$ cat src/rtl/regfile_sb_pkg.sv
// ---------------------------------------------------------------------------
// regfile_sb_pkg
// Shared defaults for the parametrised register file with scoreboard:
//   XLEN_DEF      default data width
//   NREGS_DEF     default number of architectural registers
//   REG_ZERO_IDX  index of the hardwired-zero register
// Optional feature macro used by the files importing this package:
//   RF_WRITE_BYPASS_EN  same-edge writeback forwarding into reads/hazards
// ---------------------------------------------------------------------------
package regfile_sb_pkg;

  localparam int XLEN_DEF     = 32;
  localparam int NREGS_DEF    = 16;
  localparam int REG_ZERO_IDX = 0;

endpackage : regfile_sb_pkg

$ cat src/rtl/regfile_sb_if.sv
// ---------------------------------------------------------------------------
// regfile_sb_if
// Bundle of the decode/issue/writeback signals of the register file.
//   we, rd, write_data          writeback port
//   re, rs1, rs2                read request
//   read_data_1, read_data_2    registered read data
//   alloc_valid, alloc_rd       pending-write allocation from issue
//   rs_busy_1, rs_busy_2        per-port outstanding-writeback flags
//   hazard                      read blocked by an outstanding writeback
// master: pipeline side driving requests; slave: the register file.
// ---------------------------------------------------------------------------
interface regfile_sb_if
  import regfile_sb_pkg::*;
#(
  parameter int XLEN  = XLEN_DEF,
  parameter int NREGS = NREGS_DEF
);

  localparam int AW = $clog2(NREGS);

  logic            we;
  logic [AW-1:0]   rd;
  logic [XLEN-1:0] write_data;
  logic            re;
  logic [AW-1:0]   rs1;
  logic [AW-1:0]   rs2;
  logic [XLEN-1:0] read_data_1;
  logic [XLEN-1:0] read_data_2;
  logic            alloc_valid;
  logic [AW-1:0]   alloc_rd;
  logic            rs_busy_1;
  logic            rs_busy_2;
  logic            hazard;

  modport master (
    output we, rd, write_data, re, rs1, rs2, alloc_valid, alloc_rd,
    input  read_data_1, read_data_2, rs_busy_1, rs_busy_2, hazard
  );

  modport slave (
    input  we, rd, write_data, re, rs1, rs2, alloc_valid, alloc_rd,
    output read_data_1, read_data_2, rs_busy_1, rs_busy_2, hazard
  );

endinterface : regfile_sb_if

$ cat src/rtl/regfile_sb_scoreboard.sv
// ---------------------------------------------------------------------------
// regfile_sb_scoreboard (rf_scoreboard role)
// Pending-write scoreboard: one busy bit per architectural register.
//   clk, reset            clock, async active-low reset
//   we, rd                writeback completing (clears busy[rd])
//   alloc_valid, alloc_rd producer issued (sets busy[alloc_rd])
//   re, rs1, rs2          read request being checked
//   rs_busy_1/2, hazard   combinational hazard outputs
// Macro RF_WRITE_BYPASS_EN: a writeback completing this cycle already
// resolves the hazard on the register it writes.
// ---------------------------------------------------------------------------
module regfile_sb_scoreboard
  import regfile_sb_pkg::*;
#(
  parameter int NREGS = NREGS_DEF,
  parameter int AW    = $clog2(NREGS)
) (
  input  logic          clk,
  input  logic          reset,
  input  logic          we,
  input  logic [AW-1:0] rd,
  input  logic          alloc_valid,
  input  logic [AW-1:0] alloc_rd,
  input  logic          re,
  input  logic [AW-1:0] rs1,
  input  logic [AW-1:0] rs2,
  output logic          rs_busy_1,
  output logic          rs_busy_2,
  output logic          hazard
);

  localparam logic [AW-1:0] REG_ZERO = AW'(REG_ZERO_IDX);

  logic [NREGS-1:0] busy_r;
  logic [NREGS-1:0] busy_next_s;
  logic             rs_busy_1_s;
  logic             rs_busy_2_s;

  // Next busy vector: clear on writeback, then set on alloc so a newer producer wins.
  always_comb begin
    busy_next_s = busy_r;
    for (int i = 0; i < NREGS; i++) begin
      if (we && (rd == AW'(i))) begin
        busy_next_s[i] = 1'b0;
      end else begin
        busy_next_s[i] = busy_r[i];
      end
      if (alloc_valid && (alloc_rd == AW'(i)) && (alloc_rd != REG_ZERO)) begin
        busy_next_s[i] = 1'b1;
      end else begin
        busy_next_s[i] = busy_next_s[i];
      end
    end
    busy_next_s[REG_ZERO_IDX] = 1'b0;
  end

  // Busy vector storage.
  always_ff @(posedge clk or negedge reset) begin
    if (!reset) begin
      busy_r <= {NREGS{1'b0}};
    end else begin
      busy_r <= busy_next_s;
    end
  end

  // Per-port busy lookup, optionally masked by a completing writeback.
  always_comb begin
`ifdef RF_WRITE_BYPASS_EN
    rs_busy_1_s = busy_r[rs1] && !(we && (rd == rs1));
    rs_busy_2_s = busy_r[rs2] && !(we && (rd == rs2));
`else
    rs_busy_1_s = busy_r[rs1];
    rs_busy_2_s = busy_r[rs2];
`endif
  end

  assign rs_busy_1 = rs_busy_1_s;
  assign rs_busy_2 = rs_busy_2_s;
  assign hazard    = re && (rs_busy_1_s || rs_busy_2_s);

endmodule : regfile_sb_scoreboard

$ cat src/rtl/regfile_sb.sv
// ---------------------------------------------------------------------------
// regfile_sb
// Parametrised integer register file (2 registered read ports, 1 write
// port, x0 hardwired to zero) with a pending-write scoreboard.
//   clk    clock, all state on rising edge
//   reset  asynchronous active-low reset
//   bus    regfile_sb_if.slave: writeback, read, alloc and hazard signals
// Macro RF_WRITE_BYPASS_EN: a read capturing the register being written on
// the same edge returns the new write_data instead of the old contents.
// ---------------------------------------------------------------------------
module regfile_sb
  import regfile_sb_pkg::*;
#(
  parameter int XLEN  = XLEN_DEF,
  parameter int NREGS = NREGS_DEF
) (
  input logic         clk,
  input logic         reset,
  regfile_sb_if.slave bus
);

  localparam int            AW       = $clog2(NREGS);
  localparam logic [AW-1:0] REG_ZERO = AW'(REG_ZERO_IDX);

  logic [XLEN-1:0] regs_r [NREGS];
  logic [XLEN-1:0] rdata_1_r;
  logic [XLEN-1:0] rdata_2_r;
  logic [XLEN-1:0] rdata_1_s;
  logic [XLEN-1:0] rdata_2_s;
  logic            hazard_s;

  regfile_sb_scoreboard #(
    .NREGS (NREGS),
    .AW    (AW)
  ) u_scoreboard (
    .clk         (clk),
    .reset       (reset),
    .we          (bus.we),
    .rd          (bus.rd),
    .alloc_valid (bus.alloc_valid),
    .alloc_rd    (bus.alloc_rd),
    .re          (bus.re),
    .rs1         (bus.rs1),
    .rs2         (bus.rs2),
    .rs_busy_1   (bus.rs_busy_1),
    .rs_busy_2   (bus.rs_busy_2),
    .hazard      (hazard_s)
  );

  assign bus.hazard = hazard_s;

  // Register storage; writes to x0 are dropped so it always reads zero.
  always_ff @(posedge clk or negedge reset) begin
    if (!reset) begin
      for (int i = 0; i < NREGS; i++) begin
        regs_r[i] <= {XLEN{1'b0}};
      end
    end else if (bus.we && (bus.rd != REG_ZERO)) begin
      regs_r[bus.rd] <= bus.write_data;
    end else begin
      regs_r[REG_ZERO_IDX] <= {XLEN{1'b0}};
    end
  end

  // Read-port source selection (zero register, optional same-edge forward).
  always_comb begin
    rdata_1_s = regs_r[bus.rs1];
    rdata_2_s = regs_r[bus.rs2];
`ifdef RF_WRITE_BYPASS_EN
    if (bus.we && (bus.rd == bus.rs1)) begin
      rdata_1_s = bus.write_data;
    end else begin
      rdata_1_s = regs_r[bus.rs1];
    end
    if (bus.we && (bus.rd == bus.rs2)) begin
      rdata_2_s = bus.write_data;
    end else begin
      rdata_2_s = regs_r[bus.rs2];
    end
`endif
    if (bus.rs1 == REG_ZERO) begin
      rdata_1_s = {XLEN{1'b0}};
    end else begin
      rdata_1_s = rdata_1_s;
    end
    if (bus.rs2 == REG_ZERO) begin
      rdata_2_s = {XLEN{1'b0}};
    end else begin
      rdata_2_s = rdata_2_s;
    end
  end

  // Read data registers; a hazard stalls both ports together.
  always_ff @(posedge clk or negedge reset) begin
    if (!reset) begin
      rdata_1_r <= {XLEN{1'b0}};
      rdata_2_r <= {XLEN{1'b0}};
    end else if (bus.re && !hazard_s) begin
      rdata_1_r <= rdata_1_s;
      rdata_2_r <= rdata_2_s;
    end else begin
      rdata_1_r <= rdata_1_r;
      rdata_2_r <= rdata_2_r;
    end
  end

  assign bus.read_data_1 = rdata_1_r;
  assign bus.read_data_2 = rdata_2_r;

endmodule : regfile_sb

$ cat src/flat_wrapper.sv
// flat-port wrapper written by rule: the top's interface ports become plain ports
module regfile_sb_flat import regfile_sb_pkg::*;
#(
  parameter int XLEN  = XLEN_DEF,
  parameter int NREGS = NREGS_DEF
)
  (clk, reset, bus_we, bus_rd, bus_write_data, bus_re, bus_rs1, bus_rs2, bus_alloc_valid, bus_alloc_rd, bus_read_data_1, bus_read_data_2, bus_rs_busy_1, bus_rs_busy_2, bus_hazard);
  regfile_sb_if #(.XLEN(XLEN), .NREGS(NREGS)) bus_i ();
  input logic clk;
  input logic reset;
  input wire logic [$bits(bus_i.we)-1:0] bus_we;
  input wire logic [$bits(bus_i.rd)-1:0] bus_rd;
  input wire logic [$bits(bus_i.write_data)-1:0] bus_write_data;
  input wire logic [$bits(bus_i.re)-1:0] bus_re;
  input wire logic [$bits(bus_i.rs1)-1:0] bus_rs1;
  input wire logic [$bits(bus_i.rs2)-1:0] bus_rs2;
  input wire logic [$bits(bus_i.alloc_valid)-1:0] bus_alloc_valid;
  input wire logic [$bits(bus_i.alloc_rd)-1:0] bus_alloc_rd;
  output wire logic [$bits(bus_i.read_data_1)-1:0] bus_read_data_1;
  output wire logic [$bits(bus_i.read_data_2)-1:0] bus_read_data_2;
  output wire logic [$bits(bus_i.rs_busy_1)-1:0] bus_rs_busy_1;
  output wire logic [$bits(bus_i.rs_busy_2)-1:0] bus_rs_busy_2;
  output wire logic [$bits(bus_i.hazard)-1:0] bus_hazard;
  assign bus_i.we = bus_we;
  assign bus_i.rd = bus_rd;
  assign bus_i.write_data = bus_write_data;
  assign bus_i.re = bus_re;
  assign bus_i.rs1 = bus_rs1;
  assign bus_i.rs2 = bus_rs2;
  assign bus_i.alloc_valid = bus_alloc_valid;
  assign bus_i.alloc_rd = bus_alloc_rd;
  assign bus_read_data_1 = bus_i.read_data_1;
  assign bus_read_data_2 = bus_i.read_data_2;
  assign bus_rs_busy_1 = bus_i.rs_busy_1;
  assign bus_rs_busy_2 = bus_i.rs_busy_2;
  assign bus_hazard = bus_i.hazard;
  regfile_sb #(.XLEN(XLEN), .NREGS(NREGS)) u_core (.clk(clk), .reset(reset), .bus(bus_i));
endmodule
$ cat config.mk
export PLATFORM = ihp-sg13g2
export DESIGN_NAME = regfile_sb_flat
export DESIGN_NICKNAME = d
export VERILOG_FILES = /design/src/rtl/regfile_sb_pkg.sv /design/src/rtl/regfile_sb_if.sv /design/src/rtl/regfile_sb_scoreboard.sv /design/src/rtl/regfile_sb.sv /design/src/flat_wrapper.sv
export SDC_FILE = /design/constraint.sdc
export NUM_CORES = 1
export LEC_CHECK = 0
export ABC_AREA = 1
export BUFFER_PORTS_ARGS = -buffer_cell sg13g2_buf_2
export CAP_MARGIN = 20
export CORE_ASPECT_RATIO = 1.1
export CORE_MARGIN = 17
export CORE_UTILIZATION = 45
export DETAILED_ROUTE_END_ITERATION = 10
export PLACE_DENSITY = 0.65
export SLEW_MARGIN = 20
export SYNTH_ARGS = -nofsm -noshare
export SYNTH_HDL_FRONTEND = slang
export SYNTH_HIERARCHICAL = 1
export SYNTH_SLANG_ARGS = --single-unit
export TNS_END_PERCENT = 10
$ cat constraint.sdc
create_clock -name clk -period 1.3 [get_ports clk]
set_clock_uncertainty 0.05 [all_clocks]
set_input_delay 0.195 -clock clk [delete_from_list [all_inputs] [get_ports clk]]
set_output_delay 0.195 -clock clk [all_outputs]
set_load 0.005 [all_outputs]
==> flow_summary.toml, run 1 <==
[sta]
finalCritPeriodShare_pct = 119
rsz0062_at_grt = "true"
setup_viol = 67
drv_fanout = 1
slew_viol_final = 0
layout_setup_ws_ns = -0.247
setup_tns_ns = -9.48
tightest_slew_ns = 0.354
max_freq_mhz = 646
maxSlewHeadroom_pct = 85.9
hold_viol_final = 0
min_period_ns = 1.55

[setup_path]
arrival_ns = 1.72
cp_slowest_cell = "dfrbpq_1"
cpPeakStageDelay_ns = 0.18
crit_path_end = "u_core/bus.read_data_2[29]$_DFFE_PN0P_"
crit_path_start = "u_core/u_scoreboard/busy_r[3]$_DFFE_PN0P_"
worstReg2RegEnd = "u_core/bus.read_data_2[29]$_DFFE_PN0P_"
r2r-start = "u_core/u_scoreboard/busy_r[3]$_DFFE_PN0P_"
endpoint_kind = "flop"
r2r_slack_ns = -0.25
cp-start-kind = "flop"
crit_type = "reg -> reg"
required_ns = 1.48
worstRegToRegCells = 15
crit_fanout = 4
crit_top_cell = "nand2_2"
worstPathCellList = "inv_2 -> o21ai_1 -> nand2_1 -> nand3_1 -> nand2_2 -> nand2_2 -> nor2_2 -> nor2b_2 -> nor2b_2 -> buf_8 -> inv_16 -> a21oi_2 -> nand3_1 -> buf_4 -> nand2_2"

[power]
ir_drop_mv = 29.7
p_per_area_nw_per_um2 = 747
p_leak_nw = 4480
power.total_w = 0.0537

[final_layout]
syn2layout_area_growth_pct = 16.7
design_area_um2 = 71900
diodes = 0
layout-drive-gt1-share_pct = 15.7
layout_commonest_cell = "nand2_1"
seqCellArea_um2 = 27400
final_util_pct = 53.0
final_cell_mix = "nand2_1 (1575), dfrbpq_1 (549), o21ai_1 (536), inv_1 (378), nand3_1 (351)"
multiInputGateArea_um2 = 26400
fillCellCount = 7750
layout.nets = 5242

[yosys]
synth_area_leaders = "dfrbpq_1 (44%), nand2_1 (19%), o21ai_1 (7.9%)"
yosysTopAreaCell = "dfrbpq_1"
synth_cell_type_count = 22
synth_area_um2 = 61700
ys_seq_elements = 559
synth_top_area_share_pct = 44.4
yosys_warnings = 5
syn_inst = 4547
seq_area_frac_synth_pct = 44.4
syn_nets = 4600
avgSynthCellArea_um2 = 13.6

[place]
port_buffers = 119
dp_hpwl_um = 121000
dp_slack_ns = -0.589
place.gp.congestion = 0.474
place_area_um2 = 66700

[floorplan]
initial_core_util_pct = 45.4
die_y_um = 422
rows = 102
die_w_um = 387
die_area_um2 = 163000
coreArea_um2 = 136000
taps = 0
pin_count = 120

[global_route]
antenna_found_initial = 0
grt_pass1_vias = 31459
track_usage_pct = 12.3
grt_pass1_wl_um = 233000
grt_max_degree = 17
overflow = 0

[status]
status = "finished, violations left"
violations = "max-fanout violations, negative setup slack"

[detailed_routing]
drt-total-wl_um = 157000
ant_nets = 0
first_iter_violations = 2025
dr.pass1.iters = 5
wl_per_cell_um = 30.3
drc = 0
vias = 32393
avgViaCountPerCell = 6.23

[clocking]
clk_latency_ns = 0.34
numCtsBuffers = 87
cts_tree = "done"
clkTransAtPathRegs_ns = 0.03
clockRootBuffer = "buf_16"
clockBufferDepth = 3
clock-sinks = 559
htreeDepth = 4

[worst_hold_path]
hold_path_class = "in -> reg"

[run]
drv_cap = 0
[kinds of logic (layout without fill, tap and decap cells)]
family / count (synthesis) / in the layout / synth area share (%)
buffers and inverters: 738 / 1389 / 13.0
DFF: 559 / 559 / 44.4
and+or+nand+nor: 2474 / 2474 / 30.9
AOI/OAI and AO/OA: 776 / 776 / 11.6
[flip-flops by register name (all words and copies together) (netlist names)]
register and flops:
u_core/bus.read_data_1 32, u_core/bus.read_data_2 32, u_core/regs_r 480, u_core/u_scoreboard/busy_r 15
[power breakdown]
part | internal [W] | switching, W
combinational | 0.00342 | 0.00462
sequential | 0.0278 | 0.00146
clock | 0.0108 | 0.00556
total | 0.0421 | 0.0116
[routing by layer]
layer	share of wire [%]	wire length, um	track usage (%)	vias up
Metal3	47	73500	20.9	1101
Metal2	48	75600	28.3	15237
Metal5	0.041	64	0	-
Metal4	5.2	8170	0.678	7
Metal1	-	-	-	16048
[cells in the mapped netlist, drive strengths merged]
master / instances
nand2: 1617
dfrbpq: 559
o21ai: 536
inv: 397
nor2: 355
nand3: 351
buf: 341
a21oi: 240
nand2b: 101
nor2b: 37
nor3: 13
[repair_timing]
item,4_1_cts,5_1_grt
endpoints found under the setup margin,67,67
gates resized for setup,87,29
hold buffers,0,0
pin swaps,19,25
endpoints found under the hold margin,0,0
setup buffers,6,3
[stage by stage]
step | hold slack (ns) | cells
2_1_floorplan | 0.217 | 4547
3_3_place_gp | 0.226 | 5090
3_5_place_dp | 0.230 | 5091
4_1_cts | 0.00969 | 5195
5_1_grt | 0.0237 | 5198
6_report | 0.0782 | 5198
[worst max-delay path, delay by kind of cell, from the launching register on]
family	cells	cell delay, ns
AO/OA/AOI/OAI	2	0.14
AND/OR/NAND/NOR	9	0.71
buffers and inverters	4	0.34
flip-flops	1	0.18
[cell type report]
| class | count | area share (%) |
|---|---|---|
| Clock buffer | 97 | 6.12 |
| Clock inverter | 1 | 0.00757 |
| Inverter | 397 | 3.19 |
| Multi-Input combinational cell | 3250 | 36.7 |
| Sequential cell | 559 | 38.1 |
| Timing Repair Buffer | 894 | 15.9 |
[worst min-delay path by stage]
stage | depth (start not counted) | start | to
2_1_floorplan | 2 | u_core/u_scoreboard/busy_r[12]$_DFFE_PN0P_ | u_core/u_scoreboard/busy_r[12]$_DFFE_PN0P_
3_3_place_gp | 2 | u_core/regs_r[436]$_DFFE_PN0P_ | u_core/regs_r[436]$_DFFE_PN0P_
3_5_place_dp | 2 | u_core/regs_r[447]$_DFFE_PN0P_ | u_core/regs_r[447]$_DFFE_PN0P_
4_1_cts | 4 | bus_alloc_rd[1] | u_core/u_scoreboard/busy_r[8]$_DFFE_PN0P_
5_1_grt | 4 | bus_alloc_rd[0] | u_core/u_scoreboard/busy_r[12]$_DFFE_PN0P_
6_report | 4 | bus_alloc_rd[1] | u_core/u_scoreboard/busy_r[12]$_DFFE_PN0P_
Power figures use the tool's default switching activity.
==> inputs of run 2 (changes only) <==
- PLACE_DENSITY: 0.65 -> unset
- clock period: 1.3 -> 1.8 ns (I/O delays scaled with it)
==> run 2 against run 1 <==
The flow finishes with violations (max-fanout violations). Cell count is 1.7% lower. Non-clock buffer count fell by 86. First-iteration DRC count increased by 1.8%. Cell area shrank 5.2%. Via count shrank 0.71%. Sequential share of layout area is 2.1 points higher. Critical path depth fell by 6. Critical path type is now reg -> out. Hold slack better by 0.061 ns. Clock power is 28% lower.
==> flow_summary.toml, run 2 (synthesized netlist as in run 1, its figures left out) <==
[floorplan]
pin_count = 120
taps = 0
die_w_um = 387
initial_core_util_pct = 45.4
rows = 102
die_area_um2 = 163000
die_y_um = 422
coreArea_um2 = 136000

[detailed_routing]
vias = 32164
routed.top_layer = "Metal5"
drc = 0
drt-total-wl_um = 156000
first_iter_violations = 2061
drt-metal2-wl_um = 76500
avgViaCountPerCell = 6.29
wl_per_cell_um = 30.5
wl_metal3_um = 69900
wl_metal4_um = 9170
ant_nets = 0
dr.pass1.iters = 5

[setup_path]
required_ns = 1.48
crit_fanout = 3
crit_type = "reg -> out"
cp_slowest_cell = "dfrbpq_1"
worstPathCellList = "nand2b_1 -> nand3_1 -> a21oi_1 -> nand2_1 -> nand2_2 -> nor2_2 -> nor2b_2 -> buf_1 -> buf_2"
arrival_ns = 1.25
worst-path-buf-inv = 2
cp_top_family = "simple AND/OR/NAND/NOR gates"
endpoint_kind = "primary output"
cpPeakStageDelay_ns = 0.23
cp-start-kind = "flop"

[final_layout]
syn2layout_area_growth_pct = 10.6
fillCellCount = 8120
layout_commonest_cell = "nand2_1"
seqCellArea_um2 = 27400
multiInputGateArea_um2 = 26200
diodes = 0
regMostFlops = "u_core/regs_r"
layout-drive-gt1-share_pct = 10.4
final_cell_mix = "nand2_1 (1606), dfrbpq_1 (559), o21ai_1 (536), buf_1 (457), inv_1 (388)"
layout.nets = 5156
largest_reg_flops = 480

[clocking]
clkTransAtPathRegs_ns = 0.03
clockRootBuffer = "buf_16"
clockBufferDepth = 3
clock-sinks = 559
cts_hold_buf = 0
htreeDepth = 4
cts_setup_buffers = 0
clk_latency_ns = 0.35
numCtsBuffers = 87
cts_tree = "done"

[sta]
finalCritPeriodShare_pct = 87.0
min_period_ns = 1.57
drv_fanout = 1
layout_setup_ws_ns = 0.234
rsz0062_at_grt = "false"
hold_viol_final = 0
tightest_slew_ns = 0.402
maxSlewHeadroom_pct = 84.0
slew_viol_final = 0
max_freq_mhz = 639
setup_viol = 0
setup_tns_ns = 0

[power]
p_per_area_nw_per_um2 = 562
ir_drop_mv = 21.9
p_leak_nw = 4590

[place]
port_buffers = 119
dp_hpwl_um = 121000
place.gp.congestion = 0.493
dp_slack_ns = -0.184

[global_route]
grt_pass1_wl_um = 231000
grt_pass1_vias = 30922
grt_max_degree = 17
track_usage_pct = 12.2
antenna_found_initial = 0
overflow = 0

[status]
violations = "max-fanout violations"
status = "finished, violations left"

[run]
drv_cap = 0

[worst_hold_path]
hold_path_class = "in -> reg"
## run 2: routing by layer
layer,global-route usage [%],up-vias
Metal2,29.0,15102
Metal4,0.693,27
Metal1,-,15881
Metal5,0,-
Metal3,19.9,1154
## run 2: final cells by class
class                   instances  area share [%]
clock inverters                 1         0.00798
inverters                     397            3.28
multi-input cells            3250            38.5
flip-flops and latches        559            40.2
repair buffers                808            11.6
clock buffers                  97            6.45
## run 2: where the power goes
| group | total [W] | internal, W | switching (W) |
|---|---|---|---|
| clock | 0.0118 | 0.00782 | 0.00399 |
| combinational | 0.00539 | 0.00213 | 0.00326 |
| sequential | 0.0211 | 0.0201 | 0.00103 |
| total | 0.0383 | 0.0300 | 0.00828 |
## run 2: path summary, 6_finish.rpt
| check | startpoint | endpoint | slack, ns | cells after the start |
|---|---|---|---|---|
| max | u_core/u_scoreboard/busy_r[6]$_DFFE_PN0P_ | bus_hazard | 0.23 | 9 |
| min in group asynchronous | reset | u_core/regs_r[313]$_DFFE_PN0P_ | 0.36 | 2 |
| max reg2reg | u_core/u_scoreboard/busy_r[14]$_DFFE_PN0P_ | u_core/bus.read_data_1[17]$_DFFE_PN0P_ | 0.24 | 15 |
| min | bus_alloc_rd[1] | u_core/u_scoreboard/busy_r[4]$_DFFE_PN0P_ | 0.14 | 4 |
| min reg2reg | u_core/regs_r[90]$_DFFE_PN0P_ | u_core/regs_r[90]$_DFFE_PN0P_ | 0.24 | 2 |
| max in group asynchronous | reset | u_core/u_scoreboard/busy_r[1]$_DFFE_PN0P_ | 0.83 | 4 |
## run 2: worst min-delay path, cell delays in order
cell     delay, ns
buf_2         0.07
nor3_1        0.07
nand3_1       0.05
nand2_1       0.05
## run 2: repair_timing
| action | CTS | global route |
|---|---|---|
| hold endpoints to repair | 0 | 0 |
| resized for setup | 0 | 2 |
| endpoints found under the setup margin | 0 | 17 |
## run 2: stage by stage
step	utilization, %	power, W	hold WS, ns	area (um^2)	cells
after floorplan	-	0.0245	0.217	61700	4547
after global placement	46.9	0.0264	0.227	63800	5013
after detailed placement	47.0	0.0265	0.231	63800	5014
after CTS	50.2	0.0383	0.0653	68200	5112
after global routing	50.2	0.0396	0.0814	68200	5112
final	50.2	0.0383	0.139	68200	5112
==> inputs of run 3 (changes only) <==
==> constraint.sdc (replaced) <==
create_clock -name clk -period 1.8 [get_ports clk]
set_clock_uncertainty 0.05 [all_clocks]
set_input_delay 0.09 -clock clk [delete_from_list [all_inputs] [get_ports clk]]
set_output_delay 0.09 -clock clk [all_outputs]
set_load 0.005 [all_outputs]
==> run 3 against run 2 <==
The run still ends with max-fanout violations unresolved. Cell area hardly changed. Utilization hardly changed. Fmax is 12% lower. Critical path type is now in -> reg.
==> flow_summary.toml, run 3 (synthesized netlist as in run 1, its figures left out) <==
[clocking]
cts_setup_buffers = 0
clockRootBuffer = "buf_16"
clk_latency_ns = 0.35
numCtsBuffers = 87
clockBufferDepth = 3
clock-sinks = 559
cts_tree = "done"
htreeDepth = 4
clkTransAtPathRegs_ns = 0.02

[floorplan]
initial_core_util_pct = 45.4
coreArea_um2 = 136000
rows = 102
die_w_um = 387
die_y_um = 422
taps = 0
pin_count = 120
die_area_um2 = 163000

[place]
port_buffers = 119
place_inst = 5008
dp_slack_ns = 0.0134
place.gp.congestion = 0.487
dp_hpwl_um = 121000

[detailed_routing]
wl_per_cell_um = 30.2
avgViaCountPerCell = 6.27
first_iter_violations = 2389
vias = 32284
ant_nets = 0
drt-total-wl_um = 156000
drc = 0
dr.pass1.iters = 5

[setup_path]
arrival_ns = 1.96
crit_type = "in -> reg"
endpoint_kind = "flop"
crit_fanout = 3
cp-start-kind = "input port"
required_ns = 1.98

[sta]
rsz0062_at_grt = "false"
maxSlewHeadroom_pct = 80.9
tightest_slew_ns = 0.479
drv_fanout = 1
max_freq_mhz = 561
setup_tns_ns = 0
setup_viol = 0
min_period_ns = 1.78
layout_setup_ws_ns = 0.0164
finalCritPeriodShare_pct = 99.1
timing.hold.ws_ns = 0.0560
hold_viol_final = 0
slew_viol_final = 0

[global_route]
grt_pass1_vias = 30759
antenna_found_initial = 0
overflow = 0
grt_pass1_wl_um = 230000
track_usage_pct = 12.2
grt_max_degree = 17

[final_layout]
layout-drive-gt1-share_pct = 9.66
largest_reg_flops = 480
final_cell_mix = "nand2_1 (1606), dfrbpq_1 (559), o21ai_1 (536), buf_1 (488), inv_1 (388)"
layout.nets = 5190
instances_no_fill = 5146
syn2layout_area_growth_pct = 10.7
layout_commonest_cell = "nand2_1"
regMostFlops = "u_core/regs_r"
diodes = 0

[status]
status = "finished, violations left"
violations = "max-fanout violations"

[power]
ir_drop_mv = 27.8
p_leak_nw = 4600
p_per_area_nw_per_um2 = 562

[worst_hold_path]
hold_path_class = "in -> reg"

[run]
drv_cap = 0
run 3: cell count changes in the layout (fill, tap and decap cells not counted):
cell / delta
dlygate4sd3_1: +39
buf_1: +31
dlygate4sd2_1: +1
buf_2: -4
buf_8: -33
buf_4: +1
buf_16: -1
run 3: final timing paths:
check | to | cells past startpoint | start | slack, ns
max reg2reg | u_core/bus.read_data_1[10]$_DFFE_PN0P_ | 14 | u_core/u_scoreboard/busy_r[13]$_DFFE_PN0P_ | 0.22
min in group asynchronous | u_core/regs_r[88]$_DFFE_PN0P_ | 2 | reset | 0.17
min reg2reg | u_core/regs_r[316]$_DFFE_PN0P_ | 2 | u_core/regs_r[316]$_DFFE_PN0P_ | 0.24
min | u_core/regs_r[460]$_DFFE_PN0P_ | 3 | bus_write_data[12] | 0.06
max in group asynchronous | u_core/regs_r[453]$_DFFE_PN0P_ | 4 | reset | 0.90
max | u_core/u_scoreboard/busy_r[12]$_DFFE_PN0P_ | 8 | bus_alloc_rd[0] | 0.02
run 3: where the power goes:
part           switching [W]  internal, W
Combinational        0.00326      0.00213
Clock                0.00397      0.00782
Sequential           0.00103       0.0201
run 3: area by class of cell:
cell class,instances,area [um^2]
Fill cell,8086,67600
Sequential cell,559,27400
Multi-Input combinational cell,3250,26200
Timing Repair Buffer,842,7960
Clock buffer,97,4400
Inverter,397,2240
Clock inverter,1,5.44
run 3: routing by layer:
metal	routed length, um	vias to the layer above	part of all wire, %	track usage (%)
Metal5	101	-	0.065	0.0250
Metal4	9130	12	5.9	0.199
Metal3	71500	1210	46	20.2
Metal2	74800	15132	48	29.1
Metal1	-	15930	-	-
run 3: critical path, stage by stage:
cell and delay, ns:
dlygate4sd3_1 0.37, buf_2 0.09, nor3_1 0.11, dlygate4sd3_1 0.42, nand3_1 0.08, dlygate4sd3_1 0.40, nand2_1 0.04, dlygate4sd3_1 0.36
run 3: repair_timing:
action                     CTS  global route
setup endpoints to repair    0            33
hold endpoints to repair   136             0
gates resized for setup      0             3
hold buffers                40             0
run 3: stage by stage:
step / utilization (%) / area, um^2 / power (W)
floorplan: - / 61700 / 0.0245
global placement: 46.5 / 63200 / 0.0263
detailed placement: 46.5 / 63200 / 0.0265
CTS: 50.2 / 68200 / 0.0383
global route: 50.2 / 68200 / 0.0396
finish: 50.2 / 68200 / 0.0383
